==> src/rtl/uart_prog_loader.sv <==
// Boot-time program loader: receives a little-endian word image over an 8N1 UART,
// writes it into instruction memory through a req/gnt port, and releases core reset when done.
module uart_prog_loader #(
  parameter int          CLKS_PER_BIT = 217,
  parameter int          ADDR_W       = 10,
  parameter int          DEPTH        = 1024,
  parameter logic [31:0] END_WORD     = 32'hFFFF_FFFF
) (
  input  logic              wb_clk_i,
  input  logic              wb_rst_i,
  input  logic              en_i,
  input  logic              uart_rx_i,
  output logic              ready_o,
  output logic              mem_req_o,
  output logic [ADDR_W-1:0] mem_addr_o,
  output logic [31:0]       mem_wdata_o,
  input  logic              mem_gnt_i,
  output logic              core_rst_o,
  output logic              done_o,
  output logic              err_o,
  output logic [ADDR_W:0]   word_cnt_o
);

  localparam int CNT_W = $clog2(CLKS_PER_BIT);
  localparam logic [CNT_W-1:0]  L_HALF     = CNT_W'(CLKS_PER_BIT / 2 - 1);
  localparam logic [CNT_W-1:0]  L_FULL     = CNT_W'(CLKS_PER_BIT - 1);
  localparam logic [CNT_W-1:0]  L_CLK_ONE  = 1;
  localparam logic [ADDR_W:0]   L_DEPTH    = (ADDR_W + 1)'(DEPTH);
  localparam logic [ADDR_W:0]   L_CNT_ONE  = 1;
  localparam logic [ADDR_W-1:0] L_LAST     = ADDR_W'(DEPTH - 1);
  localparam logic [ADDR_W-1:0] L_ADDR_ONE = 1;

  typedef enum logic [1:0] {RX_IDLE, RX_START, RX_DATA, RX_STOP} rx_state_t;
  typedef enum logic [2:0] {S_IDLE, S_RECV, S_WRITE, S_DONE, S_ERR} state_t;

  rx_state_t         r_rxState, w_rxNext;
  state_t            r_state, w_next;
  logic              r_rxMeta, r_rxSync, r_rxPrev;
  logic [CNT_W-1:0]  r_clkCnt;
  logic [2:0]        r_bitIdx;
  logic [7:0]        r_rxShift;
  logic [1:0]        r_byteCnt;
  logic [23:0]       r_wordBuf;
  logic [31:0]       r_wdata;
  logic [ADDR_W-1:0] r_addr;
  logic [ADDR_W:0]   r_wordCnt;

  logic              w_byteValid, w_frameErr;
  logic              w_accept, w_wordDone, w_grant, w_latch;
  logic [31:0]       w_word;
  logic [ADDR_W:0]   w_cntAfter;

  // RX frame sequencing; the start bit is re-checked mid-bit to reject glitches
  always_comb begin
    w_rxNext    = r_rxState;
    w_byteValid = 1'b0;
    w_frameErr  = 1'b0;
    unique case (r_rxState)
      RX_IDLE:  if (r_rxPrev && !r_rxSync) w_rxNext = RX_START;
      RX_START: if (r_clkCnt == L_HALF) w_rxNext = r_rxSync ? RX_IDLE : RX_DATA;
      RX_DATA:  if (r_clkCnt == L_FULL && r_bitIdx == 3'd7) w_rxNext = RX_STOP;
      RX_STOP: begin
        if (r_clkCnt == L_FULL) begin
          w_rxNext    = RX_IDLE;
          w_byteValid = r_rxSync;
          w_frameErr  = !r_rxSync;
        end
      end
      default:  w_rxNext = RX_IDLE;
    endcase
  end

  always_ff @(posedge wb_clk_i or posedge wb_rst_i) begin
    if (wb_rst_i) begin
      r_rxMeta  <= 1'b1;
      r_rxSync  <= 1'b1;
      r_rxPrev  <= 1'b1;
      r_rxState <= RX_IDLE;
      r_clkCnt  <= '0;
      r_bitIdx  <= '0;
      r_rxShift <= '0;
    end else begin
      r_rxMeta  <= uart_rx_i;
      r_rxSync  <= r_rxMeta;
      r_rxPrev  <= r_rxSync;
      r_rxState <= w_rxNext;
      if (r_rxState != w_rxNext || r_clkCnt == L_FULL)
        r_clkCnt <= '0;
      else
        r_clkCnt <= r_clkCnt + L_CLK_ONE;
      if (r_rxState == RX_START)
        r_bitIdx <= '0;
      if (r_rxState == RX_DATA && r_clkCnt == L_FULL) begin
        r_rxShift <= {r_rxSync, r_rxShift[7:1]};
        r_bitIdx  <= r_bitIdx + 3'd1;
      end
    end
  end

  assign w_accept   = (r_state == S_RECV) || (r_state == S_WRITE);
  assign w_wordDone = w_accept && w_byteValid && (r_byteCnt == 2'd3);
  assign w_word     = {r_rxShift, r_wordBuf};
  assign w_grant    = (r_state == S_WRITE) && mem_gnt_i;
  assign w_cntAfter = w_grant ? (r_wordCnt + L_CNT_ONE) : r_wordCnt;

  // A word finishing in the same cycle a write is granted is handled as if back in RECV
  always_comb begin
    w_next  = r_state;
    w_latch = 1'b0;
    unique case (r_state)
      S_IDLE: w_next = en_i ? S_RECV : S_DONE;
      S_RECV: begin
        if (w_frameErr)
          w_next = S_ERR;
        else if (w_wordDone) begin
          if (w_word == END_WORD)
            w_next = S_DONE;
          else if (r_wordCnt == L_DEPTH)
            w_next = S_ERR;
          else begin
            w_next  = S_WRITE;
            w_latch = 1'b1;
          end
        end
      end
      S_WRITE: begin
        if (w_frameErr)
          w_next = S_ERR;
        else if (w_wordDone) begin
          if (!mem_gnt_i)
            w_next = S_ERR;
          else if (w_word == END_WORD)
            w_next = S_DONE;
          else if (w_cntAfter == L_DEPTH)
            w_next = S_ERR;
          else begin
            w_next  = S_WRITE;
            w_latch = 1'b1;
          end
        end else if (mem_gnt_i)
          w_next = S_RECV;
      end
      S_DONE:  w_next = S_DONE;
      S_ERR:   w_next = S_ERR;
      default: w_next = S_ERR;
    endcase
  end

  always_ff @(posedge wb_clk_i or posedge wb_rst_i) begin
    if (wb_rst_i) begin
      r_state   <= S_IDLE;
      r_byteCnt <= '0;
      r_wordBuf <= '0;
      r_wdata   <= '0;
      r_addr    <= '0;
      r_wordCnt <= '0;
    end else begin
      r_state <= w_next;
      if (w_accept && w_byteValid) begin
        r_byteCnt <= r_byteCnt + 2'd1;
        unique case (r_byteCnt)
          2'd0:    r_wordBuf[7:0]   <= r_rxShift;
          2'd1:    r_wordBuf[15:8]  <= r_rxShift;
          2'd2:    r_wordBuf[23:16] <= r_rxShift;
          default: r_wordBuf        <= r_wordBuf;
        endcase
      end
      if (w_latch)
        r_wdata <= w_word;
      if (w_grant) begin
        r_wordCnt <= r_wordCnt + L_CNT_ONE;
        if (r_addr != L_LAST)
          r_addr <= r_addr + L_ADDR_ONE;
      end
    end
  end

  assign ready_o     = w_accept;
  assign mem_req_o   = (r_state == S_WRITE);
  assign mem_addr_o  = r_addr;
  assign mem_wdata_o = r_wdata;
  assign core_rst_o  = (r_state != S_DONE);
  assign done_o      = (r_state == S_DONE);
  assign err_o       = (r_state == S_ERR);
  assign word_cnt_o  = r_wordCnt;

endmodule

==> config.mk <==
export PLATFORM = asap7
export DESIGN_NAME = uart_prog_loader
export DESIGN_NICKNAME = d
export VERILOG_FILES = /design/src/rtl/uart_prog_loader.sv
export SDC_FILE = /design/constraint.sdc
export NUM_CORES = 1
export LEC_CHECK = 0
export BUFFER_PORTS_ARGS = -buffer_cell BUFx2_ASAP7_75t_R
export CAP_MARGIN = 20
export CORE_UTILIZATION = 60
export CORNER = BC
export DETAILED_ROUTE_END_ITERATION = 12
export PLACE_DENSITY = 0.82
export REMOVE_ABC_BUFFERS = 1
export SYNTH_ARGS = -nofsm -noshare
export SYNTH_HDL_FRONTEND = slang
export SYNTH_SLANG_ARGS = --single-unit
==> constraint.sdc <==
# times in ps, capacitances in fF
create_clock -name wb_clk_i -period 380 [get_ports wb_clk_i]
set_input_delay 19 -clock wb_clk_i [delete_from_list [all_inputs] [get_ports wb_clk_i]]
set_output_delay 19 -clock wb_clk_i [all_outputs]
set_load 10 [all_outputs]
==> asap7_excerpts/config.mk <==
# Excerpt of asap7/config.mk
# A value set with ?= is a default, which the design's own settings replace.
export DONT_USE_CELLS          = *x1p*_ASAP7* *xp*_ASAP7*
export DONT_USE_CELLS          += SDF* ICG*
export MIN_ROUTING_LAYER       ?= M2
export MIN_CLK_ROUTING_LAYER   ?= M4
export MAX_ROUTING_LAYER       ?= M7
==> asap7_excerpts/tech.lef <==
# Excerpt of asap7/lef/asap7_tech_1x_201209.lef
LAYER M2
  TYPE ROUTING ;
  DIRECTION HORIZONTAL ;
  WIDTH 0.018 ;
  PITCH 0.045 0.036 ;
END M2
LAYER M3
  TYPE ROUTING ;
  DIRECTION VERTICAL ;
  PITCH 0.036 ;
  WIDTH 0.018 ;
END M3
LAYER M4
  TYPE ROUTING ;
  DIRECTION HORIZONTAL ;
  PITCH 0.048 ;
  WIDTH 0.024 ;
END M4
LAYER M5
  TYPE ROUTING ;
  DIRECTION VERTICAL ;
  PITCH 0.048 ;
  WIDTH 0.024 ;
END M5
LAYER M6
  TYPE ROUTING ;
  DIRECTION HORIZONTAL ;
  PITCH 0.064 ;
  WIDTH 0.032 ;
END M6
LAYER M7
  TYPE ROUTING ;
  DIRECTION VERTICAL ;
  PITCH 0.064 ;
  WIDTH 0.032 ;
  TYPE ROUTING ;
  DIRECTION VERTICAL ;
END M7
# Excerpt of asap7/lef/asap7sc7p5t_28_R_1x_220121a.lef
SITE asap7sc7p5t
  CLASS CORE ;
  SIZE 0.054 BY 0.270 ;
END asap7sc7p5t
==> asap7_excerpts/setRC.tcl <==
# Excerpt of asap7/setRC.tcl
# kohm/um and fF/um, for estimates until the routed wires are extracted.
set_layer_rc -layer M2 -resistance 4.62311E-02 -capacitance 1.84542E-01
set_layer_rc -layer M3 -resistance 3.63251E-02 -capacitance 1.53955E-01
set_layer_rc -layer M4 -resistance 2.03083E-02 -capacitance 1.89434E-01
set_layer_rc -layer M5 -resistance 1.93005E-02 -capacitance 1.71593E-01
set_layer_rc -layer M6 -resistance 1.18619E-02 -capacitance 1.76146E-01
set_layer_rc -layer M7 -resistance 1.25311E-02 -capacitance 1.47030E-01
set_wire_rc -signal -resistance 3.23151E-02 -capacitance 1.73323E-01
set_wire_rc -clock -resistance 5.13971E-02 -capacitance 1.44549E-01
==> asap7_excerpts/cells.lib <==
/* An excerpt, not the whole library; the values are those that the flow read. Cells: for some kinds
   of gate, the type with the most total area after synthesis of run 1. Some cells of the worst
   setup path after layout of run 1 are included. Some of that path's arcs have their delay table,
   in full. All files have the units and conditions of the first. Other cells, attributes and tables
   are omitted. */
/* asap7/lib/NLDM/asap7sc7p5t_AO_RVT_FF_nldm_211120.lib.gz */
library (asap7sc7p5t_AO_RVT_FF_nldm_211120) {
  delay_model : table_lookup;
  capacitive_load_unit (1,ff);
  leakage_power_unit : "1pW";
  time_unit : "1ps";
  voltage_unit : "1V";
  nom_temperature : 0;
  nom_voltage : 0.77;
  operating_conditions (PVT_0P77V_0C) {
    process : 1;
    temperature : 0;
    voltage : 0.77;
  }
  cell (AOI21x1_ASAP7_75t_R) {
    area : 0.11664;
    leakage_power () {
      value : 80.7926;
    }
    pin (Y) {
      direction : output;
      function : "(!A1 * !B) + (!A2 * !B)";
      max_capacitance : 23.04;
    }
    pin (A1) {
      direction : input;
      capacitance : 1.23979;
    }
    pin (A2) {
      direction : input;
      capacitance : 1.08977;
    }
    pin (B) {
      direction : input;
      capacitance : 1.24162;
    }
  }
}
/* asap7/lib/NLDM/asap7sc7p5t_INVBUF_RVT_FF_nldm_220122.lib.gz */
library (asap7sc7p5t_INVBUF_RVT_FF_nldm_211120) {
  lu_table_template (delay_template_7x7_x1) {
    variable_1 : input_net_transition;
    variable_2 : total_output_net_capacitance;
  }
  cell (BUFx3_ASAP7_75t_R) {
    area : 0.08748;
    pin (Y) {
      direction : output;
      function : "A";
      max_capacitance : 92.16;
      timing () {
        related_pin : "A";
        timing_sense : positive_unate;
        timing_type : combinational;
        cell_rise (delay_template_7x7_x1) {
          index_1 ("5, 10, 20, 40, 80, 160, 320");
          index_2 ("1.44, 2.88, 5.76, 11.52, 23.04, 46.08, 92.16");
          values ( \
            "11.5991, 13.2707, 16.1685, 21.4832, 31.7658, 52.1587, 92.8633", \
            "13.1278, 14.7776, 17.6644, 22.9715, 33.2555, 53.6453, 94.3518", \
            "15.8255, 17.495, 20.3944, 25.6585, 35.9459, 56.3511, 97.0527", \
            "19.397, 21.1285, 24.0605, 29.4169, 39.6587, 60.0748, 100.767", \
            "24.01, 25.8579, 28.8689, 34.2457, 44.549, 64.9698, 105.804", \
            "29.7434, 31.8028, 35.0564, 40.4207, 50.6544, 71.1613, 111.883", \
            "36.184, 38.5544, 42.1955, 48.0169, 58.3653, 78.6883, 119.356" \
          );
        }
      }
    }
    pin (A) {
      direction : input;
      capacitance : 0.693513;
    }
  }
  cell (INVx1_ASAP7_75t_R) {
    area : 0.04374;
    leakage_power () {
      value : 32.6162;
    }
    pin (Y) {
      direction : output;
      function : "!A";
      max_capacitance : 46.08;
    }
    pin (A) {
      direction : input;
      capacitance : 0.683716;
    }
  }
}
/* asap7/lib/NLDM/asap7sc7p5t_OA_RVT_FF_nldm_211120.lib.gz */
library (asap7sc7p5t_OA_RVT_FF_nldm_211120) {
  lu_table_template (delay_template_7x7_x1) {
    variable_1 : input_net_transition;
    variable_2 : total_output_net_capacitance;
  }
  cell (OA211x2_ASAP7_75t_R) {
    area : 0.11664;
    pin (Y) {
      direction : output;
      function : "(A1 * B * C) + (A2 * B * C)";
      max_capacitance : 92.16;
      timing () {
        related_pin : "A2";
        timing_sense : positive_unate;
        timing_type : combinational;
        cell_rise (delay_template_7x7_x1) {
          index_1 ("5, 10, 20, 40, 80, 160, 320");
          index_2 ("1.44, 2.88, 5.76, 11.52, 23.04, 46.08, 92.16");
          values ( \
            "18.9111, 21.8162, 26.5838, 34.8816, 50.3888, 80.7696, 141.318", \
            "20.1129, 22.9737, 27.7527, 36.0549, 51.5741, 81.9599, 142.505", \
            "22.9453, 25.7867, 30.5321, 38.8452, 54.363, 84.7548, 145.299", \
            "27.1119, 30.025, 34.8583, 43.2293, 58.7488, 89.155, 149.69", \
            "32.6219, 35.5712, 40.3539, 48.7718, 64.4179, 94.6897, 155.235", \
            "39.4536, 42.5448, 47.4759, 55.8553, 71.3019, 101.83, 162.8", \
            "46.9793, 50.5688, 55.9108, 64.4178, 79.9868, 110.3, 170.976" \
          );
        }
      }
    }
    pin (A1) {
      direction : input;
      capacitance : 0.541166;
    }
    pin (A2) {
      direction : input;
      capacitance : 0.570419;
    }
    pin (B) {
      direction : input;
      capacitance : 0.437017;
    }
    pin (C) {
      direction : input;
      capacitance : 0.447261;
    }
  }
  cell (OA21x2_ASAP7_75t_R) {
    area : 0.10206;
    leakage_power () {
      value : 118.393;
    }
    pin (Y) {
      direction : output;
      function : "(A1 * B) + (A2 * B)";
      max_capacitance : 92.16;
    }
    pin (A1) {
      direction : input;
      capacitance : 0.618357;
    }
    pin (A2) {
      direction : input;
      capacitance : 0.64849;
    }
    pin (B) {
      direction : input;
      capacitance : 0.636321;
    }
  }
}
/* asap7/lib/NLDM/asap7sc7p5t_SIMPLE_RVT_FF_nldm_211120.lib.gz */
library (asap7sc7p5t_SIMPLE_RVT_FF_nldm_250407) {
  cell (AND2x2_ASAP7_75t_R) {
    area : 0.08748;
    cell_leakage_power : 91.3895;
    leakage_power () {
      value : 91.3895;
    }
    pin (Y) {
      direction : output;
      function : "(A * B)";
      max_capacitance : 92.16;
    }
    pin (A) {
      direction : input;
      capacitance : 0.565527;
    }
    pin (B) {
      direction : input;
      capacitance : 0.577011;
    }
  }
}
/* asap7/lib/NLDM/asap7sc7p5t_SEQ_RVT_FF_nldm_220123.lib */
library (asap7sc7p5t_SEQ_RVT_FF_nldm_220123) {
  cell (DFFASRHQNx1_ASAP7_75t_R) {
    area : 0.37908;
    leakage_power () {
      value : 190.671;
    }
    pin (QN) {
      direction : output;
      function : "IQN";
      max_capacitance : 46.08;
    }
    pin (CLK) {
      direction : input;
      capacitance : 0.503152;
    }
    pin (D) {
      direction : input;
      capacitance : 0.623429;
    }
    pin (RESETN) {
      direction : input;
      capacitance : 0.802909;
    }
    pin (SETN) {
      direction : input;
      capacitance : 1.16446;
    }
    ff (IQN,IQNN) {
      clear : "!SETN";
      clocked_on : "CLK";
      next_state : "!D";
      preset : "!RESETN";
    }
  }
}
# The excerpt's cells in the synthesized netlist of run 1
# cell_type count area_um2
set synth_cell_usage {}
lappend synth_cell_usage {DFFASRHQNx1 106 40.182}
lappend synth_cell_usage {AOI21x1 65 7.582}
lappend synth_cell_usage {AND2x2 49 4.287}
lappend synth_cell_usage {OA21x2 36 3.674}
lappend synth_cell_usage {INVx1 71 3.106}
lappend synth_cell_usage {BUFx3 9 0.787}
lappend synth_cell_usage {OA211x2 6 0.700}
lappend synth_cell_usage {{types not in the excerpt (30)} 191 20.412}
lappend synth_cell_usage {total 533 80.729}

# Slew, load and delay along the final worst setup path of run 1
# Loads are pin plus wire capacitance. Wire resistance can move a delay away from a plain table lookup.
dict set report layout_launch {
  path_kind {register to register}
  launch_clock_arrival_ps 48.5
}
# cell_type pins edge_in_out input_wire_delay_ps input_slew_ps fanout output_load_fF arc_delay_ps
set layout_path_arcs {}
lappend layout_path_arcs {DFFASRHQNx1 {CLK to QN} {rise to rise} 0.0 20.4 12 8.80 68.6}
lappend layout_path_arcs {AND2x2 {A to Y} {rise to rise} 0.7 63.6 2 1.43 21.8}
lappend layout_path_arcs {AND5x1 {E to Y} {rise to rise} 0.1 9.4 12 12.51 61.4}
lappend layout_path_arcs {AND5x1 {D to Y} {rise to rise} 2.1 84.0 2 1.81 39.3}
lappend layout_path_arcs {OA211x2 {A2 to Y} {rise to rise} 0.1 19.2 1 1.18 22.2}
lappend layout_path_arcs {AND5x2 {A to Y} {rise to rise} 0.1 9.3 2 2.82 25.4}
lappend layout_path_arcs {BUFx3 {A to Y} {rise to rise} 0.1 16.0 32 25.58 33.3}
lappend layout_path_arcs {OA21x2 {A1 to Y} {rise to rise} 10.2 65.8 1 1.54 27.9}
lappend layout_path_arcs {AOI21x1 {B to Y} {rise to fall} 0.2 10.3 1 0.68 6.4}
dict set report layout_capture {
  t_arrival_ps 368.6
  required_ps 423.5
  setup_slack_ps 54.9
}

==> results_dict.tcl, run 1 <==
set metrics [dict create \
    cts_tree "done" \
    leakagePower_nw 51.68 \
    relSlewSlack 0.5936 \
    p_total_mw 0.5964 \
    syn_area_um2 80.73 \
    hpwl_mm 1.002 \
    placed_area_um2 90.18 \
    hold_violations 0 \
    skew_ps 4.107 \
    final_util 0.7015 \
    grt_overflow 0 \
    layout-drive-gt1-share 0.3064 \
    first_pass_iters 2 \
    synth.distinct_cells 37 \
    fin_crit_ps 325.1 \
    setup_tns_ps 0 \
    layout.cells.non_filler 776 \
    routabilityCongestion 0.5155 \
    max-cap-violations 0 \
    die_w_um 13.60 \
    p_per_area_nw_per_um2 6488 \
    status "finished clean" \
    crit_path_end_kind "register" \
    cp_max_fo 32 \
    clock.fmax_ghz 3.076 \
    grt_use_total 0.09543 \
    htree_levels 3 \
    diodes 0 \
    grt_max_degree 56 \
    cp.arrival_ps 369 \
    num_rows 42 \
    required_ps 424 \
    grt_pass1_vias 5025 \
    initial_core_util 0.6160 \
    startpoint_type "register" \
    dieHeight_um 13.60 \
    clkTransAtPathRegs_ps 22 \
    crit_type "reg -> reg" \
    syn2layout_area_growth_pct 13.87 \
    holdWs_ps 1.959 \
    placed_cells 758 \
    worst_slew_pin_slew_ps 130.1 \
    avgRoutedWirePerCell_um 1.774 \
    ios 63 \
    ant_nets 0 \
    yosysWarnings 1 \
    drt_iter0_drc 114 \
    clock-root-buffer "BUFx4" \
    final_cell_mix "DFFASRHQNx1, TIEHIx1, INVx1" \
    reg2reg_from "r_state[2]" \
    min_period_over_period 0.8555 \
    vias_per_cell 6.836 \
    stdcell_area_um2 91.93 \
    setup_ws_ps 54.91 \
    clk_latency_ps 50 \
    port_buffers 62 \
    setup_viol 0 \
    hold_path_class "in -> async" \
    peakVddDrop_mv 3.330 \
    die-area_um2 184.9 \
    drc 0 \
    cts_sinks 106 \
    grt_setup_unrepaired "no" \
    num_vias 5305 \
    yosysSeqAreaShare 0.4977 \
    ys_ff_latch 106 \
    syn_inst 533 \
    slew_violations 0 \
    critical_path.startpoint "r_state[2]" \
    totalWireLength_mm 1.377 \
    cts_inserted_buffers 9 \
    core_area_um2 131.0 \
    grt_pass1_wl_mm 2.283 \
    dp_slack_ps 64.41 \
    syn-mean-instance-area_um2 0.1515 \
    nNetsFinal 694 \
    clock_path_buffers 2 \
]
## path summary, 6_finish.rpt
check / end / slack, ps / cells after the start
max reg2reg: mem_wdata_o[30] / 55 / 8
max: mem_wdata_o[30] / 55 / 8
min reg2reg: r_rxSync / 31 / 1
min: mem_wdata_o[9] / 2 / 3
max in group asynchronous: word_cnt_o[8] / 284 / 4
min in group wb_clk_i: r_rxMeta / 3 / 4
## cells by family after synthesis
family | Yosys count | share of synthesized area
AOI/OAI and AO/OA | 137 | 0.2021
xor gates and xnor gates | 14 | 0.02781
buffers and inverters | 104 | 0.07369
DFF | 106 | 0.4977
other | 1 | 0.0005418
and+or+nand+nor | 171 | 0.1981
## layer usage
layer	GRT usage	part of all wire	wire length, um
M7	0	0	0
M6	0	0	0
M5	0.03307	0.033	45
M4	0.02527	0.096	132
M3	0.1971	0.52	711
M2	0.2133	0.35	488
## sequential cells by signal, summed over array words and instances (netlist names), 3 cells and up
signal       count
r_bitIdx         3
mem_wdata_o     32
r_clkCnt         8
r_rxShift        8
mem_addr_o      10
word_cnt_o      11
r_wordBuf       24
r_state          3
## critical path, cell delays in order (launching register included)
cell         delay, ps
DFFASRHQNx1         69
AND2x2              22
AND5x1              61
AND5x1              39
OA211x2             22
AND5x2              25
BUFx3               33
OA21x2              28
AOI21x1              6
## final cells by class
class	count	area, um^2
flip-flops and latches	106	40.18
repair buffers	72	5.453
clock inverters	2	0.1604
multi-input cells	322	34.55
inverters	72	3.193
clock buffers	12	1.298
fillers	668	39.12
well taps	84	2.449
tie cells	106	4.636
## what timing repair did
| action | 4_1_cts | 5_1_grt |
|---|---|---|
| endpoints found under the hold margin | 30 | 0 |
| resized for setup | 0 | 0 |
| setup buffers | 0 | 0 |
| hold buffers | 4 | 0 |
## power by group
group / internal (mW) / total (mW) / leakage (nW) / switching [mW]
combinational: 0.0251 / 0.0590 / 38.6 / 0.0338
sequential: 0.304 / 0.322 / 12.0 / 0.0176
clock: 0.0844 / 0.216 / 1.11 / 0.131
## synthesized netlist by cell type
master	n	area share
AND2x2	49	0.053
AND3x1	14	0.015
AND4x1	3	0.0038
AND5x1	5	0.0072
AND5x2	1	0.0036
AO21x1	4	0.0043
AO21x2	1	0.0013
AO221x1	3	0.0054
AO221x2	1	0.0020
AO31x2	4	0.012
AO32x1	1	0.0014
AOI211x1	2	0.0043
AOI21x1	65	0.094
AOI221x1	1	0.0025
AOI22x1	3	0.0054
BUFx2	18	0.016
BUFx3	9	0.0098
BUFx4f	2	0.0029
BUFx6f	3	0.0054
DFFASRHQNx1	106	0.50
INVx1	71	0.038
INVx3	1	0.00090
NAND2x1	16	0.017
NOR2x1	17	0.018
NOR2x2	1	0.0018
OA211x2	6	0.0087
OA21x2	36	0.046
OA31x2	1	0.0027
OAI21x1	9	0.013
OR2x2	8	0.0087
OR3x1	27	0.029
OR3x2	2	0.0025
OR4x1	18	0.023
OR5x1	10	0.014
TIEHIx1	1	0.00054
XNOR2x2	12	0.024
XOR2x2	2	0.0040
(Power assumes the default switching activity.)
==> run 2: changes to the inputs <==
--- a/config.mk
+++ b/config.mk
@@ -7,10 +7,9 @@
 export LEC_CHECK = 0
 export BUFFER_PORTS_ARGS = -buffer_cell BUFx2_ASAP7_75t_R
 export CAP_MARGIN = 20
-export CORE_UTILIZATION = 60
+export CORE_UTILIZATION = 35
 export CORNER = BC
 export DETAILED_ROUTE_END_ITERATION = 12
-export PLACE_DENSITY = 0.82
 export REMOVE_ABC_BUFFERS = 1
 export SYNTH_ARGS = -nofsm -noshare
 export SYNTH_HDL_FRONTEND = slang
==> results_dict.tcl, run 2 (synthesis results as in run 1) <==
set metrics [dict create \
    layout-drive-gt1-share 0.3103 \
    crit_type "reg -> reg" \
    routabilityCongestion 0.5661 \
    grt_max_degree 50 \
    drc 0 \
    p_total_mw 0.6274 \
    syn2layout_area_growth_pct 16.22 \
    layout.cells.non_filler 806 \
    cts_sinks 106 \
    die-area_um2 295.4 \
    hold_violations 0 \
    ant_nets 0 \
    status "finished clean" \
    hpwl_mm 1.100 \
    diodes 0 \
    first_pass_iters 4 \
    initial_core_util 0.3595 \
    clkTransAtPathRegs_ps 27 \
    vias_per_cell 6.646 \
    placed_cells 786 \
    skew_ps 5.467 \
    grt_pass1_vias 4962 \
    num_vias 5357 \
    p_per_area_nw_per_um2 6687 \
    cts_tree "done" \
    cp_max_fo 15 \
    slew_violations 0 \
    clock_path_buffers 2 \
    peakVddDrop_mv 2.345 \
    htree_levels 3 \
    pwr-share-clk 0.395 \
    grt_use_total 0.06336 \
    pwr-share-seq 0.512 \
    grt_overflow 0 \
    power_switching_mw 0.2086 \
    stdcell_area_um2 93.82 \
    grt_setup_unrepaired "no" \
    worst_slew_pin_slew_ps 169.7 \
    multi_input_area_um2 34.55 \
    final_util 0.4179 \
    holdWs_ps 3.917 \
    startpoint_type "register" \
    fin_crit_ps 329.5 \
    switching_share 0.3324 \
    relSlewSlack 0.4698 \
    setup_ws_ps 50.46 \
    register_area_um2 40.18 \
    ios 63 \
    setup_viol 0 \
    required_ps 416 \
    dp_slack_ps 58.15 \
    clock-root-buffer "BUFx4" \
    grt_pass1_wl_mm 2.481 \
    hold_path_class "in -> async" \
    max-cap-violations 0 \
    leakagePower_nw 52.26 \
    combinationalPowerShare 0.093 \
    drt_iter0_drc 147 \
    cts-resized-gates 0 \
    dieHeight_um 17.19 \
    crit_path_end_kind "register" \
    cp.arrival_ps 365 \
    placed_area_um2 91.11 \
    p_int_mw 0.4188 \
    core_area_um2 224.5 \
    die_w_um 17.19 \
    clk_latency_ps 52 \
    avgRoutedWirePerCell_um 1.878 \
    num_rows 55 \
    largest_reg_flops 32 \
    totalWireLength_mm 1.514 \
    ff2ff_setup_slack_ps 50 \
    n_fill_cell 1112 \
    setup_tns_ps 0 \
    cts_inserted_buffers 9 \
    min_period_over_period 0.8672 \
    port_buffers 62 \
    final_cell_mix "DFFASRHQNx1, TIEHIx1, INVx1" \
    nNetsFinal 696 \
    clock.fmax_ghz 3.035 \
]
run 2: area by class of cell:
class                      instances  share of cell area
clock buffer                      10             0.01228
clock inverter                     6             0.01352
inverter                          72             0.03403
multi-input combinational        322              0.3683
sequential                       106              0.4283
tap                              110             0.03419
tie                              106             0.04942
timing repair buffer              74             0.05998
run 2: timing repair:
action,in CTS,in global routing
endpoints found under the hold margin,1,0
setup buffers,0,0
hold buffers,4,0
run 2: final timing paths:
path	startpoint	end	depth (start not counted)
worst max-delay path	r_state[2]	mem_wdata_o[31]	9
worst min-delay path	wb_rst_i	r_rxShift[0]	2
worst max register to register	r_state[2]	mem_wdata_o[31]	9
worst min register to register	r_rxMeta	r_rxSync	1
max in group asynchronous	wb_rst_i	mem_wdata_o[22]	3
min in group wb_clk_i	uart_rx_i	r_rxMeta	5
run 2: layer usage:
layer	track usage	wire, um	share of wire	vias up
M2	0.1592	640	0.42	3054
M3	0.1220	739	0.49	261
M4	0.01535	105	0.069	37
M6	0	0	0	0
M5	0.01465	28	0.018	0
M7	0	0	0	-
M1	-	-	-	2005
run 2: critical path, stage by stage (launching register included):
cell and delay (ps):
DFFASRHQNx1 69, AND2x2 22, AND5x1 48, BUFx3 26
AND3x1 19, AO221x1 18, AND5x2 33, NOR2x2 28
BUFx6f 29, AOI21x1 11
run 2: power by group through the flow:
stage          registers (mW)  logic [mW]  clock network (mW)
2_1_floorplan           0.332      0.0511                   0
3_3_place_gp            0.331      0.0566                   0
3_5_place_dp            0.332      0.0572                   0
4_1_cts                 0.322      0.0582               0.252
5_1_grt                 0.323      0.0623               0.264
6_report                0.321      0.0582               0.248
==> run 3: changes to the inputs <==
--- a/config.mk
+++ b/config.mk
@@ -9,6 +9,7 @@
 export CAP_MARGIN = 20
 export CORE_UTILIZATION = 35
 export CORNER = BC
+export CTS_BUF_LIST = BUFx8_ASAP7_75t_R
 export DETAILED_ROUTE_END_ITERATION = 12
 export REMOVE_ABC_BUFFERS = 1
 export SYNTH_ARGS = -nofsm -noshare
==> constraint.sdc (replaced) <==
# times in ps, capacitances in fF
create_clock -name wb_clk_i -period 280 [get_ports wb_clk_i]
set_input_delay 14 -clock wb_clk_i [delete_from_list [all_inputs] [get_ports wb_clk_i]]
set_output_delay 14 -clock wb_clk_i [all_outputs]
set_load 10 [all_outputs]
==> results_dict.tcl, run 3 (synthesis results as in run 1) <==
set metrics [dict create \
    p_per_area_nw_per_um2 9327 \
    initial_core_util 0.3595 \
    wl_m3_um 827 \
    critPathSlowestCell "DFFASRHQNx1" \
    placed_area_um2 94.14 \
    crit_path_end_kind "register" \
    port_buffers 62 \
    totalWireLength_mm 1.595 \
    setup_viol 0 \
    max-cap-violations 0 \
    grt_pass1_wl_mm 2.560 \
    hold_violations 0 \
    grt_max_degree 63 \
    cp_max_fo 32 \
    cts_tree "done" \
    htree_levels 3 \
    n_fill_cell 1114 \
    ios 63 \
    peakVddDrop_mv 4.992 \
    clock_path_buffers 2 \
    drc 0 \
    clk_latency_ps 44 \
    final_cell_mix "DFFASRHQNx1, TIEHIx1, INVx1" \
    min_period_over_period 0.9932 \
    syn2layout_area_growth_pct 22.87 \
    status "finished clean" \
    num_vias 5548 \
    placed_cells 818 \
    layout.cells.non_filler 854 \
    clock-root-buffer "BUFx8" \
    first_pass_iters 4 \
    clkTransAtPathRegs_ps 17 \
    layout-drive-gt1-share 0.3562 \
    core_area_um2 224.5 \
    stdcell_area_um2 99.19 \
    num_rows 55 \
    routabilityCongestion 0.5464 \
    grt_overflow 0 \
    required_ps 309 \
    die-area_um2 295.4 \
    avgRoutedWirePerCell_um 1.868 \
    hold_path_class "in -> reg" \
    dieHeight_um 17.19 \
    grt_setup_unrepaired "yes" \
    p_total_mw 0.9252 \
    slew_violations 0 \
    cp.arrival_ps 307 \
    drt-m2-wl_um 633 \
    worstPathBufferInverterCount 2 \
    worst_slew_pin_slew_ps 120.0 \
    fin_crit_ps 278.1 \
    cts_sinks 106 \
    cts_inserted_buffers 9 \
    wl_m4_um 105 \
    ant_nets 0 \
    setup_tns_ps 0 \
    grt_use_total 0.06540 \
    grt_pass1_vias 5166 \
    nNetsFinal 744 \
    drt_iter0_drc 115 \
    die_w_um 17.19 \
    skew_ps 4.625 \
    path_delay_family "simple AND/OR/NAND/NOR gates" \
    path_cells "BUFx3 -> XNOR2x2 -> OR3x1 -> OR5x1 -> AND5x2 -> BUFx12f -> OA21x2 -> AOI21x1" \
    vias_per_cell 6.496 \
    crit_type "reg -> reg" \
    relSlewSlack 0.6251 \
    critPathMaxStageDelay_ps 51 \
    highest_layer "M5" \
    reg2reg_from "r_state[1]" \
    diodes 0 \
    startpoint_type "register" \
    hold_start "uart_rx_i" \
    clock.fmax_ghz 3.596 \
    hpwl_mm 1.180 \
    critical_path.startpoint "r_state[1]" \
    largest_reg_flops 32 \
    leakagePower_nw 60.45 \
]
run 3: cell types whose count changed in the layout (fill, tap and decap cells not counted), moves of 2 or more:
cell,before,now
BUFx4,9,0
CKINVDCx5p33,3,1
BUFx6f,2,8
BUFx3,6,46
BUFx8,0,9
run 3: final timing paths:
kind / to / slack (ps) / cells after the start
worst max-delay path: mem_wdata_o[28] / 2 / 8
worst min-delay path: r_rxMeta / 3 / 4
worst max register to register: mem_wdata_o[28] / 2 / 8
worst min register to register: r_rxSync / 30 / 1
max in group asynchronous: r_rxPrev / 184 / 5
min in group asynchronous: mem_wdata_o[31] / 10 / 4
run 3: routing by layer:
metal / track usage / vias up
M7: 0 / -
M6: 0 / 0
M5: 0.01180 / 0
M4: 0.01718 / 33
M3: 0.1387 / 272
M2: 0.1502 / 3142
M1: - / 2101
run 3: where the power goes:
group | total (mW) | internal (mW) | switching (mW)
combinational | 0.108 | 0.0466 | 0.0613
sequential | 0.425 | 0.415 | 0.0101
clock | 0.392 | 0.167 | 0.225
run 3: timing repair:
action	4_1_cts	5_1_grt
resized for setup	1	6
hold buffers	5	0
endpoints found under the setup margin	10	26
cloned	0	1
pin swaps	0	8
setup buffers	0	14
endpoints found under the hold margin	24	0
run 3: worst reg2reg max path, stage by stage (launching register included):
cell and delay [ps]:
DFFASRHQNx1 51, BUFx3 22, XNOR2x2 30, OR3x1 27
OR5x1 38, AND5x2 30, BUFx12f 17, OA21x2 39
AOI21x1 9
run 3: area by class of cell:
class | instances | area [um^2] | area share
Sequential cell | 106 | 40.18 | 0.4051
Timing Repair Buffer | 122 | 10.34 | 0.1042
Tap cell | 110 | 3.208 | 0.03234
Tie cell | 106 | 4.636 | 0.04674
Multi-Input combinational cell | 322 | 34.74 | 0.3503
Clock buffer | 9 | 1.575 | 0.01588
Clock inverter | 7 | 1.312 | 0.01323
Inverter | 72 | 3.193 | 0.03219
run 3: metrics by stage:
| stage | hold slack (ps) | setup slack (ps) | utilization |
|---|---|---|---|
| after floorplan | 4.028 | -87.07 | - |
| after global placement | 15.20 | 9.568 | 0.4193 |
| after detailed placement | 15.16 | 5.113 | 0.4193 |
| after CTS | 0.9121 | 2.262 | 0.4338 |
| after global routing | 0.5701 | -6.232 | 0.4418 |
| final | 3.292 | 1.906 | 0.4418 |
